===== src/rtl/stopwatch_ctrl.sv =====
// Stopwatch control front end: button sync/debounce and run/pause/clear FSM.
// Define STOPWATCH_LAP_HOLD_EN to build the LAP (display freeze) state.
module stopwatch_ctrl #(
  parameter int DEB_CYCLES = 500000,
  parameter int DEB_W      = 20
) (
  input  logic       CLK,
  input  logic       RESET,
  input  logic       BTN_SS,
  input  logic       BTN_LC,
  output logic       CNT_EN,
  output logic       CNT_CLR,
  output logic       DISP_FREEZE,
  output logic [1:0] STATE
);

  // state | meaning
  // IDLE  | stopped, counter at zero or cleared
  // RUN   | counting, display live
  // PAUSE | stopped, value held in counter
  // LAP   | counting, display frozen
  typedef enum logic [1:0] {
    IDLE  = 2'b00,
    RUN   = 2'b01,
    PAUSE = 2'b10,
    LAP   = 2'b11
  } state_t;

  localparam logic [DEB_W-1:0] DEB_LAST = DEB_W'(DEB_CYCLES - 1);

  // index 0 = START/STOP, index 1 = LAP/CLEAR
  logic [1:0]       btn_meta;
  logic [1:0]       btn_sync;
  logic [1:0]       btn_stable;
  logic [1:0]       btn_press;
  logic [DEB_W-1:0] deb_cnt [2];

  always_ff @(posedge CLK or posedge RESET) begin
    if (RESET) begin
      btn_meta <= 2'b00;
      btn_sync <= 2'b00;
    end else begin
      btn_meta <= {BTN_LC, BTN_SS};
      btn_sync <= btn_meta;
    end
  end

  // Press pulse is raised on the same edge that accepts a new high level.
  always_ff @(posedge CLK or posedge RESET) begin
    if (RESET) begin
      btn_stable <= 2'b00;
      btn_press  <= 2'b00;
      deb_cnt[0] <= '0;
      deb_cnt[1] <= '0;
    end else begin
      for (int i = 0; i < 2; i++) begin
        btn_press[i] <= 1'b0;
        if (btn_sync[i] == btn_stable[i]) begin
          deb_cnt[i] <= '0;
        end else if (deb_cnt[i] == DEB_LAST) begin
          deb_cnt[i]    <= '0;
          btn_stable[i] <= btn_sync[i];
          btn_press[i]  <= btn_sync[i];
        end else begin
          deb_cnt[i] <= deb_cnt[i] + DEB_W'(1);
        end
      end
    end
  end

  logic   ss_press;
  logic   lc_press;
  state_t state;
  logic   cnt_en;
  logic   cnt_clr;

  assign ss_press = btn_press[0];
  assign lc_press = btn_press[1];

`ifdef STOPWATCH_LAP_HOLD_EN
  logic disp_freeze;
`endif

  // SS is tested first everywhere so a simultaneous LC press is dropped.
  always_ff @(posedge CLK or posedge RESET) begin
    if (RESET) begin
      state   <= IDLE;
      cnt_en  <= 1'b0;
      cnt_clr <= 1'b0;
`ifdef STOPWATCH_LAP_HOLD_EN
      disp_freeze <= 1'b0;
`endif
    end else begin
      cnt_clr <= 1'b0;
      case (state)
        IDLE: begin
          if (ss_press) begin
            state  <= RUN;
            cnt_en <= 1'b1;
          end else if (lc_press) begin
            cnt_clr <= 1'b1;
          end
        end
        RUN: begin
          if (ss_press) begin
            state  <= PAUSE;
            cnt_en <= 1'b0;
          end
`ifdef STOPWATCH_LAP_HOLD_EN
          else if (lc_press) begin
            state       <= LAP;
            disp_freeze <= 1'b1;
          end
`endif
        end
        PAUSE: begin
          if (ss_press) begin
            state  <= RUN;
            cnt_en <= 1'b1;
          end else if (lc_press) begin
            state   <= IDLE;
            cnt_clr <= 1'b1;
          end
        end
`ifdef STOPWATCH_LAP_HOLD_EN
        LAP: begin
          if (ss_press) begin
            state       <= PAUSE;
            cnt_en      <= 1'b0;
            disp_freeze <= 1'b0;
          end else if (lc_press) begin
            state       <= RUN;
            disp_freeze <= 1'b0;
          end
        end
`endif
        default: begin
          state  <= IDLE;
          cnt_en <= 1'b0;
`ifdef STOPWATCH_LAP_HOLD_EN
          disp_freeze <= 1'b0;
`endif
        end
      endcase
    end
  end

  assign CNT_EN  = cnt_en;
  assign CNT_CLR = cnt_clr;
  assign STATE   = state;
`ifdef STOPWATCH_LAP_HOLD_EN
  assign DISP_FREEZE = disp_freeze;
`else
  assign DISP_FREEZE = 1'b0;
`endif

endmodule


===== config.mk =====
export PLATFORM = asap7
export DESIGN_NAME = stopwatch_ctrl
export DESIGN_NICKNAME = d
export VERILOG_FILES = /design/src/rtl/stopwatch_ctrl.sv
export SDC_FILE = /design/constraint.sdc
export NUM_CORES = 1
export LEC_CHECK = 0
export ABC_CLOCK_PERIOD_IN_PS = 194
export BUFFER_PORTS_ARGS = -buffer_cell BUFx4_ASAP7_75t_R
export CAP_MARGIN = 40
export CORE_MARGIN = 2
export CORE_UTILIZATION = 50
export CORNER = BC
export DETAILED_ROUTE_END_ITERATION = 6
export PLACE_DENSITY_LB_ADDON = 0.2
export SLEW_MARGIN = 20
export SYNTH_ARGS = -nofsm -noshare
export SYNTH_HDL_FRONTEND = slang
export SYNTH_SLANG_ARGS = --single-unit
export TNS_END_PERCENT = 50

===== constraint.sdc =====
# times in ps, capacitances in fF
create_clock -name CLK -period 194 [get_ports CLK]
set_clock_uncertainty 5 [all_clocks]
set_input_delay 19.4 -clock CLK [delete_from_list [all_inputs] [get_ports CLK]]
set_output_delay 19.4 -clock CLK [all_outputs]
set_load 3 [all_outputs]

### Word level (Yosys, flattened, before mapping)

Index checks and enable logic that the tools add are counted.

| word-level totals | value |
|---|---|
| bits in registers | 52 |
| input port bits | 4 |
| output and inout port bits | 5 |
| logic and storage cells | 49 |

| operators by class | value |
|---|---|
| add/sub/neg operators | 2 |
| equality and inequality tests | 10 |
| muxes and demuxes | 19 |
| bitwise operators | 2 |
| reductions and logical operators | 6 |

Operators with widths:

| operator | count |
|---|---|
| $mux W20 | 4 |
| $add A20 B1 Y20 const B | 2 |
| $eq A20 B19 Y1 const B | 2 |
| $mux W1 | 9 |
| $mux W2 | 4 |
| $pmux W2 S3 | 1 |
| $reduce_and A2 Y1 | 3 |
| $ne A2 B2 Y1 const B | 2 |
| $ne A3 B3 Y1 const B | 1 |
| $reduce_and A3 Y1 | 1 |
| $eq A1 B1 Y1 | 2 |
| $eq A2 B1 Y1 const B | 1 |
| $eq A2 B2 Y1 const B | 1 |
| $logic_not A2 Y1 | 1 |
| $ne A2 B1 Y1 const B | 1 |
| $not A1 Y1 | 2 |
| $pmux W1 S2 | 1 |
| $reduce_or A2 Y1 | 1 |

### Longest topological paths before layout

Gate-level depths: netlist (run 1).

| logic depth | value |
|---|---|
| depth after elaboration | 4 |
| gate-level depth with buffers | 7 |
| depth with buffers taken out | 4 |

### Least setup slack after synthesis (run 1)

Ideal clock, no wire load.

| path | value |
|---|---|
| path kind | reg2reg |
| start | reg deb_cnt[20] (netlist name) |
| end | reg deb_cnt[36] (netlist name) |
| setup time | 14.9 ps |
| data arrival time | 183.4 ps |
| data required time | 174.1 ps |
| path slack | -9.4 ps |
| stages on the path, launching flop included | 6 |
| buffers on the path | 1 |
| period minus slack after synthesis | 203.4 ps |
| cells stage by stage | DFFASRHQNx1 > OR5x1 > OR5x1 > BUFx6f > OAI21x1 > AND4x2 |

| between the ends | value |
|---|---|
| word-level cells in the longest chain between the ends | 3 |
| elaborated cells between the ends (all ways) | 4 |
| classes of those cells | add/sub: 1; eq/ne: 1; mux: 2 |

RTL lines:

| what | RTL line | RTL |
|---|---|---|
| start, declared | 36 | `logic [DEB_W-1:0] deb_cnt [2];` |
| start signal, assigned by index | 65 | `deb_cnt[i] <= deb_cnt[i] + DEB_W'(1);` |
| $add A20 B1 Y20 / $eq A20 B19 Y1 (equally long branches) | 65, 60 |  |
| $mux W20 * | 60 | `end else if (deb_cnt[i] == DEB_LAST) begin` |
| $mux W20 * | 58 | `if (btn_sync[i] == btn_stable[i]) begin` |

Mark *: on every way between the ends. The rest lies on a longest branch, timed or not.
A chain may end at the register's enable or synchronous reset.

### Final worst setup path (run 1)

| path | value |
|---|---|
| start | reg deb_cnt[30] (netlist name) |
| end | reg deb_cnt[36] (netlist name) |

The elaborated chain is that of the path after synthesis.

==> impl_metrics.csv, run 1 <==
group,metric,value,unit
cts,cts_root_buf,"BUFx2",
global_routing,grt_pass1_vias,2410,
global_routing,grt_pass1_wl,1090,um
timing,period_needed,192,ps
critical_path,cp.arrival,215,ps
placed_design,pre_cts_ws,7.40,ps
logic_synthesis,avgSynthCellArea,0.162,um2
critical_path,cp-start-kind,"register",
cts,clkSlewWorstSetupHoldPaths,32,ps
routing,routed_wirelength,614,um
logic_synthesis,yosys.area.top_type_share,52.6,%
placed_design,postPlaceCellArea,45.0,um2
logic_synthesis,synth_seq_cells,52,
finish,design_area,46.4,um2
critical_path,worstSetupEndpoint,"deb_cnt[36]$_DFF_PP0_",
routing,wl_m3,297,um
logic_synthesis,netlist_top_cells_area,"DFFASRHQNx1 53%, OAI21x1 5.9%, AND3x1 4.9%",
global_routing,grt_max_degree,53,
critical_path,crit_fanout,8,
routing,route.detailed.drc,0,
routing,dr.pass1.iters,3,
global_routing,track_usage,4.91,%
logic_synthesis,synthSimpleGateAreaFrac,27.2,%
critical_path,r2r-start,"deb_cnt[30]$_DFF_PP0_",
logic_synthesis,synth_comb_area_leader,"simple AND/OR/NAND/NOR gates",
timing,relSlewSlack,63.0,%
global_routing,overflow,0,
logic_synthesis,synth-compound-area-share,11.6,%
finish,final-instance-count-excl-fill,399,
finish,fin_nets,341,
logic_synthesis,yosysUniqueCellTypes,30,
finish,final_layout_size_suffix_gt1_share,31.5,%
run,drv_cap,0,
logic_synthesis,synthAdderAreaFrac,0,%
routing,wl_m4,49,um
timing,rsz0062_at_grt,"true",
die,core_area,71.9,um2
logic_synthesis,yosys.area.top_type,"DFFASRHQNx1",
placed_design,gp_congestion,0.548,
routing,drt-initial-drc-count,88,
placed_design,dp_hpwl,453,um
cts,clockBufferDepth,2,
critical_path,rr_endpoint,"deb_cnt[36]$_DFF_PP0_",
critical_path,setup.worst_path.end_class,"register",
placed_design,numPortBuffers,7,
power_and_ir_drop,p_per_area,10600,nW/um2
power_and_ir_drop,p_leak,23.8,nW
die,dieHeight,12.7,um
cts,cts_max_level,2,
timing,fmax,5220,MHz
timing,tightest_slew,118,ps
cts,cts_tree,"done",
finish,syn2layout_area_growth,23.8,%
timing,final.period_utilization,98.7,%
die,initial_core_util,52.2,%
critical_path,startpoint,"deb_cnt[30]$_DFF_PP0_",
timing,setup_ws,2.46,ps
cts,cts-buffers-inserted,5,
routing,wl_per_cell,1.54,um
logic_synthesis,ys_seq_area_share,52.6,%
cts,clock_latency,42,ps
power_and_ir_drop,design_power_total,0.494,mW
die,die_w,12.7,um
finish,n_antenna_cell,0,
timing,drv_slew,0,
power_and_ir_drop,vdd_drop_max,3.03,mV
timing,hold_viol_final,0,
critical_path,critPathKind,"reg -> reg",
die,pin_count,9,
critical_path,r2r_slack,2,ps
critical_path,ff2ff_path_depth,5,
routing,ant_nets,0,
cts,cts.sinks,52,
routing,drt-m2-wl,262,um
logic_synthesis,synthCells,231,
routing,viasPerCell,6.20,
timing,finalSetupViolations,0,
critical_path,worstPathRequired,218,ps
die,die-area,160,um2
die,core.rowCount,31,
min_path,hold_path.class,"in -> async",
logic_synthesis,synthXorXnorAreaFrac,3.85,%
logic_synthesis,ys_warn_count,1,
placed_design,place_inst,383,
timing,setup_tns,0,ps
routing,vias,2473,
outcome,status,"complete, no violations",
logic_synthesis,netlist_area,37.5,um2
## state kept, by name, summed over array words and instances (netlist names)
name	count
deb_cnt	40
STATE	2
btn_meta	2
btn_press	2
btn_stable	2
btn_sync	2
CNT_CLR	1
CNT_EN	1
## logic make-up after synthesis
logic type             Yosys count
AO/OA/AOI/OAI                   36
other                            2
XOR/XNOR                         9
AND/OR/NAND/NOR                106
buffers and inverters           26
flip-flops                      52
## Yosys cell counts, drive strengths merged
cell	instances
AO21	2
OR2	10
OAI21	19
BUF	9
NAND3	1
TIELO	1
OA21	4
AOI21	2
TIEHI	1
OR3	15
OR4	14
AO31	1
XOR2	6
OA31	1
AND5	3
OR5	6
NOR3	3
XNOR2	3
DFFASRHQN	52
NOR2	5
OA211	6
AND4	6
NAND2	14
AND3	24
INV	17
AND2	5
AOI211	1
## area by class of cell
cell class	count	area (um2)
Tap cell	62	1.81
Multi-Input combinational cell	151	16.0
Tie cell	53	2.32
Clock buffer	7	0.714
Sequential cell	52	19.7
Fill cell	364	25.4
Inverter	17	0.744
Timing Repair Buffer	57	5.12
## critical path, cell delays in order (launching register included)
cell and delay [ps]:
DFFASRHQNx1 48, OR5x1 36, OR5x1 36, BUFx6f 17
OAI21x1 9, AND4x2 26
## where the power goes
group          switching [mW]  internal, mW  leakage, nW
clock                   0.120        0.0817        0.522
combinational          0.0323        0.0200         18.0
sequential            0.00387         0.236         5.29
## layer usage
layer	vias up	part of all wire [%]	GRT usage (%)
M3	95	48	9.49
M4	7	8.0	1.51
M6	0	0	0
M1	977	-	-
M5	0	0.98	0.900
M2	1394	43	12.0
M7	-	0	0
## cells in the final DEF, fill, tap and decap left out, drive strengths merged, types with 2 or more instances in the layout
master	n
XNOR2	3
OR5	6
AND3	24
TIEHI	52
OR4	14
BUF	64
OR3	15
XOR2	6
INV	17
OR2	10
AND2	5
AND4	6
DFFASRHQN	52
NOR2	5
NOR3	3
AOI21	2
NAND2	14
OA211	6
AND5	3
AO21	2
OAI21	19
OA21	4
## repair_timing
action | 4_1_cts | 5_1_grt
hold buffers | 6 | 0
setup endpoints to repair | 0 | 9
resized for setup | 0 | 0
endpoints found under the hold margin | 2 | 0
setup buffers | 0 | 3
## worst min path at each step
stage | startpoint | cells after the start | slack [ps] | end
after floorplan | BTN_SS | 0 | 4 | btn_meta[0]$_DFF_PP0_
after global placement | BTN_SS | 1 | 21 | btn_meta[0]$_DFF_PP0_
after detailed placement | BTN_SS | 1 | 21 | btn_meta[0]$_DFF_PP0_
after CTS | BTN_LC | 4 | 9 | btn_meta[1]$_DFF_PP0_
after global routing | BTN_SS | 4 | 8 | btn_meta[0]$_DFF_PP0_
final | RESET | 3 | 6 | CNT_CLR$_DFF_PP0_
## metrics by stage
step | utilization [%] | hold WS [ps]
3_3_place_gp | 62.6 | 20.7
2_1_floorplan | - | 4.43
3_5_place_dp | 62.6 | 20.7
4_1_cts | 64.2 | 8.58
5_1_grt | 64.6 | 8.09
6_report | 64.6 | 6.44
Power figures use the tool's default switching activity.
==> run 2: changes to the inputs <==
--- a/config.mk
+++ b/config.mk
@@ -6,12 +6,12 @@
 export NUM_CORES = 1
 export LEC_CHECK = 0
 export ABC_CLOCK_PERIOD_IN_PS = 194
-export BUFFER_PORTS_ARGS = -buffer_cell BUFx4_ASAP7_75t_R
 export CAP_MARGIN = 40
 export CORE_MARGIN = 2
 export CORE_UTILIZATION = 50
 export CORNER = BC
 export DETAILED_ROUTE_END_ITERATION = 6
+export DONT_BUFFER_PORTS = 1
 export PLACE_DENSITY_LB_ADDON = 0.2
 export SLEW_MARGIN = 20
 export SYNTH_ARGS = -nofsm -noshare
==> run 2 against run 1 <==
The flow now finishes with violations (hold timing). Highest routed layer unchanged. Hold slack got worse by 9.8 ps. Combinational power is 2% lower. Cell count fell by 2.3%. Clock power down 2%. Largest power group unchanged. Maximum frequency fell by 0.73%. Largest cell class unchanged. Flip-flop and latch count unchanged. Critical path type unchanged. Clock-buffer cell count did not move.
==> impl_metrics.csv, run 2 (synthesized netlist as in run 1, its figures left out) <==
group,metric,value,unit
routing,viasPerCell,6.42,
die,core.rowCount,31,
routing,ant_nets,0,
finish,fin_util,63.2,%
routing,dr.pass1.iters,3,
finish,largest_reg_flops,40,
power_and_ir_drop,design_power_total,0.489,mW
cts,clkSlewWorstSetupHoldPaths,32,ps
power_and_ir_drop,p_per_area,10800,nW/um2
timing,hold_viol_final,7,
timing,relSlewSlack,56.9,%
outcome,violations,"hold timing",
global_routing,grt_pass1_wl,1060,um
routing,route.detailed.drc,0,
outcome,status,"complete, but fails checks",
global_routing,grt_pass1_vias,2288,
critical_path,worstPathRequired,218,ps
finish,syn2layout_area_growth,21.1,%
timing,finalSetupViolations,0,
power_and_ir_drop,p_leak,22.4,nW
die,core_area,71.9,um2
critical_path,cp.arrival,217,ps
routing,vias,2503,
min_path,hold_path.class,"in -> async",
finish,final_layout_size_suffix_gt1_share,30.2,%
critical_path,setup.worst_path.end_class,"register",
die,initial_core_util,52.2,%
placed_design,gp_congestion,0.552,
die,die_w,12.7,um
critical_path,crit_fanout,8,
global_routing,overflow,0,
cts,clockBufferDepth,2,
cts,cts_max_level,2,
timing,rsz0062_at_grt,"true",
cts,cts.sinks,52,
finish,register_area,19.7,um2
routing,wl_per_cell,1.57,um
die,die-area,160,um2
finish,nFillCells,410,
finish,n_antenna_cell,0,
global_routing,grt_max_degree,53,
cts,clock_latency,42,ps
die,pin_count,9,
power_and_ir_drop,vdd_drop_max,3.89,mV
finish,fin_nets,332,
timing,tightest_slew,138,ps
cts,cts-buffers-inserted,5,
timing,hold_slack,-3.32,ps
critical_path,critPathKind,"reg -> reg",
routing,drt-initial-drc-count,122,
finish,largest_register,"deb_cnt",
cts,cts_tree,"done",
timing,fmax,5180,MHz
critical_path,cp-start-kind,"register",
timing,drv_slew,0,
routing,routed_wirelength,613,um
timing,period_needed,193,ps
finish,mostFrequentLayoutCells,"52 x DFFASRHQNx1, 52 x TIEHIx1, 38 x BUFx3",
finish,multi_input_comb_area,16.0,um2
global_routing,track_usage,4.82,%
placed_design,dp_hpwl,441,um
timing,final.period_utilization,99.5,%
cts,cts_root_buf,"BUFx2",
placed_design,numPortBuffers,0,
run,drv_cap,0,
die,dieHeight,12.7,um
run 2: metal layers:
layer / wire [um] / part of all wire, % / global-route usage, %
M2: 262 / 43 / 11.8
M3: 290 / 47 / 9.15
M4: 54 / 8.8 / 1.59
M5: 6 / 0.98 / 0.975
M6: 0 / 0 / 0
M7: 0 / 0 / 0
run 2: worst max-delay path: stages, from the launching register on:
cell,delay [ps]
DFFASRHQNx1,48
OR5x1,38
OR5x2,49
OAI21x1,13
AND4x2,26
run 2: repair_timing:
item / CTS / global route
setup buffers: 0 / 2
setup endpoints to repair: 4 / 14
pin swaps: 4 / 3
resized for setup: 1 / 1
hold buffers: 9 / 0
endpoints found under the hold margin: 54 / 0
run 2: cell type report:
class	instances	area share, %
sequential	52	43.4
inverter	17	1.64
tap	62	3.98
timing repair buffer	48	9.09
clock buffer	7	1.48
tie	53	5.10
multi-input combinational	151	35.3
run 2: where the power goes:
part	internal [mW]	switching (mW)	total (mW)	leakage (nW)
Clock	0.0769	0.122	0.198	0.489
Sequential	0.236	0.00359	0.240	5.29
Combinational	0.0187	0.0323	0.0511	16.6
run 2: path summary, 6_finish.rpt:
| check | from | to | slack (ps) | cells past startpoint |
|---|---|---|---|---|
| max | deb_cnt[24]$_DFF_PP0_ | deb_cnt[36]$_DFF_PP0_ | 1 | 4 |
| min | RESET | CNT_CLR$_DFF_PP0_ | -3 | 3 |
| max reg2reg | deb_cnt[24]$_DFF_PP0_ | deb_cnt[36]$_DFF_PP0_ | 1 | 4 |
| min reg2reg | btn_meta[0]$_DFF_PP0_ | btn_sync[0]$_DFF_PP0_ | 24 | 1 |
| max in group asynchronous | RESET | deb_cnt[11]$_DFF_PP0_ | 143 | 3 |
| min in group CLK | BTN_LC | btn_meta[1]$_DFF_PP0_ | 3 | 4 |
run 2: stage by stage:
stage          hold WS (ps)  std cells  cell area (um2)  setup TNS (ps)  setup WS, ps
6_report              -3.32        390             45.4               0          1.04
5_1_grt                1.04        390             45.4           -10.6         -3.48
4_1_cts                2.54        388             45.2               0         0.397
3_5_place_dp           4.51        372             43.9           -7.76         -2.96
3_3_place_gp           4.50        372             43.9               0         0.351
2_1_floorplan          4.43        282             39.7           -56.7         -9.35
==> run 3: changes to the inputs <==
--- a/config.mk
+++ b/config.mk
@@ -5,8 +5,9 @@
 export SDC_FILE = /design/constraint.sdc
 export NUM_CORES = 1
 export LEC_CHECK = 0
-export ABC_CLOCK_PERIOD_IN_PS = 194
+export ABC_CLOCK_PERIOD_IN_PS = 244
 export CAP_MARGIN = 40
+export CORE_ASPECT_RATIO = 0.6
 export CORE_MARGIN = 2
 export CORE_UTILIZATION = 50
 export CORNER = BC
==> constraint.sdc (replaced) <==
# times in ps, capacitances in fF
create_clock -name CLK -period 244 [get_ports CLK]
set_clock_uncertainty 5 [all_clocks]
set_input_delay 24.4 -clock CLK [delete_from_list [all_inputs] [get_ports CLK]]
set_output_delay 24.4 -clock CLK [all_outputs]
set_load 3 [all_outputs]
==> run 3 against run 2 <==
The flow now finishes without violations. Power shrank 18%. Die area grew 1.4%. Worst setup slack gained 27 ps. Via count shrank 1.2%. Critical path depth is the same. Flip-flop and latch count is the same. Highest routed layer unchanged.
==> impl_metrics.csv, run 3 (synthesized netlist as in run 1, its figures left out) <==
group,metric,value,unit
finish,final_layout_size_suffix_gt1_share,22.2,%
routing,viasPerCell,7.17,
cts,cts.sinks,52,
cts,cts-buffers-inserted,5,
finish,n_antenna_cell,0,
power_and_ir_drop,p_leak,17.4,nW
run,drv_cap,0,
timing,drv_slew,0,
timing,setup_tns,0,ps
global_routing,overflow,0,
timing,final.period_utilization,88.3,%
cts,clkSlewWorstSetupHoldPaths,20,ps
routing,vias,2474,
die,core.rowCount,24,
critical_path,r2r_slack,28,ps
critical_path,cp.arrival,241,ps
placed_design,postPlaceCellArea,40.6,um2
timing,setup_ws,28.5,ps
routing,dr.pass1.iters,4,
cts,clock_latency,44,ps
timing,rsz0062_at_grt,"false",
finish,mostFrequentLayoutCells,"52 x DFFASRHQNx1, 52 x TIEHIx1, 21 x AND3x1",
critical_path,critPathKind,"reg -> reg",
die,dieHeight,10.7,um
timing,relSlewSlack,70.3,%
finish,register_area,19.7,um2
timing,hold_viol_final,0,
power_and_ir_drop,p_per_area,9550,nW/um2
placed_design,pre_cts_ws,32.4,ps
routing,ant_nets,0,
routing,route.detailed.drc,0,
timing,tightest_slew,95.1,ps
finish,syn2layout_area_growth,12.7,%
die,initial_core_util,52.0,%
routing,wl_per_cell,1.80,um
finish,largest_reg_flops,40,
critical_path,worstPathRequired,270,ps
power_and_ir_drop,vdd_drop_max,5.80,mV
routing,drt-initial-drc-count,81,
placed_design,numPortBuffers,0,
critical_path,crit_fanout,8,
die,die-area,163,um2
global_routing,track_usage,4.91,%
finish,fin_nets,300,
cts,cts_tree,"done",
outcome,status,"complete, no violations",
timing,period_needed,216,ps
critical_path,cp-start-kind,"register",
critical_path,setup.worst_path.end_class,"register",
global_routing,grt_pass1_vias,2078,
timing,fmax,4640,MHz
timing,finalSetupViolations,0,
finish,multi_input_comb_area,16.0,um2
cts,cts_max_level,2,
die,die_w,15.2,um
global_routing,grt_pass1_wl,1030,um
die,pin_count,9,
global_routing,grt_max_degree,30,
placed_design,dp_hpwl,443,um
placed_design,gp_congestion,0.581,
cts,cts_root_buf,"BUFx4",
cts,clockBufferDepth,2,
min_path,hold_path.class,"in -> reg",
finish,largest_register,"deb_cnt",
finish,nFillCells,366,
routing,routed_wirelength,622,um
die,core_area,72.1,um2
finish,design_area,42.3,um2
[run 3: worst max-delay path, stage by stage (launching register included)]
cell         delay [ps]
DFFASRHQNx1          55
OR5x1                42
OR5x1                57
OAI21x1              17
AND4x2               26
[run 3: power by group]
group,internal (mW),leakage (nW),total (mW),switching [mW]
Clock,0.0783,0.620,0.176,0.0978
Combinational,0.0117,11.5,0.0342,0.0224
Sequential,0.188,5.29,0.193,0.00554
Total,0.278,17.4,0.403,0.126
[run 3: what timing repair did]
item	CTS	global route
hold buffers	11	0
resized for setup	0	0
endpoints found under the hold margin	54	0
setup buffers	0	0
[run 3: metrics by stage]
stage	util [%]	power (mW)	cells	hold slack (ps)
4_1_cts	58.6	0.405	345	7.07
3_5_place_dp	56.4	0.229	326	9.51
6_report	58.6	0.403	345	8.83
2_1_floorplan	-	0.226	282	9.43
5_1_grt	58.6	0.418	345	7.14
3_3_place_gp	56.4	0.229	326	9.50
[run 3: worst paths after layout]
kind | start | to | depth (start not counted)
max reg2reg | deb_cnt[30]$_DFF_PP0_ | deb_cnt[39]$_DFF_PP0_ | 4
max | deb_cnt[30]$_DFF_PP0_ | deb_cnt[39]$_DFF_PP0_ | 4
min reg2reg | btn_meta[0]$_DFF_PP0_ | btn_sync[0]$_DFF_PP0_ | 1
min in group asynchronous | RESET | deb_cnt[6]$_DFF_PP0_ | 4
min | BTN_SS | btn_meta[0]$_DFF_PP0_ | 4
max in group asynchronous | RESET | deb_cnt[23]$_DFF_PP0_ | 5
[run 3: routing by layer]
metal  up-vias  GRT usage (%)  routed length (um)
M1         896              -                   -
M2        1389           13.6                 271
M3         176           7.51                 253
M4          13           2.00                  89
M5           0          0.987                   8
M6           0              0                   0
M7           -              0                   0
[run 3: cell type report]
cell class                      count  share of cell area, %
Multi-Input combinational cell    151                   37.9
Tap cell                           48                   3.31
Tie cell                           53                   5.49
Timing Repair Buffer               16                   2.93
Sequential cell                    52                   46.7
Clock buffer                        8                   1.97
Inverter                           17                   1.76
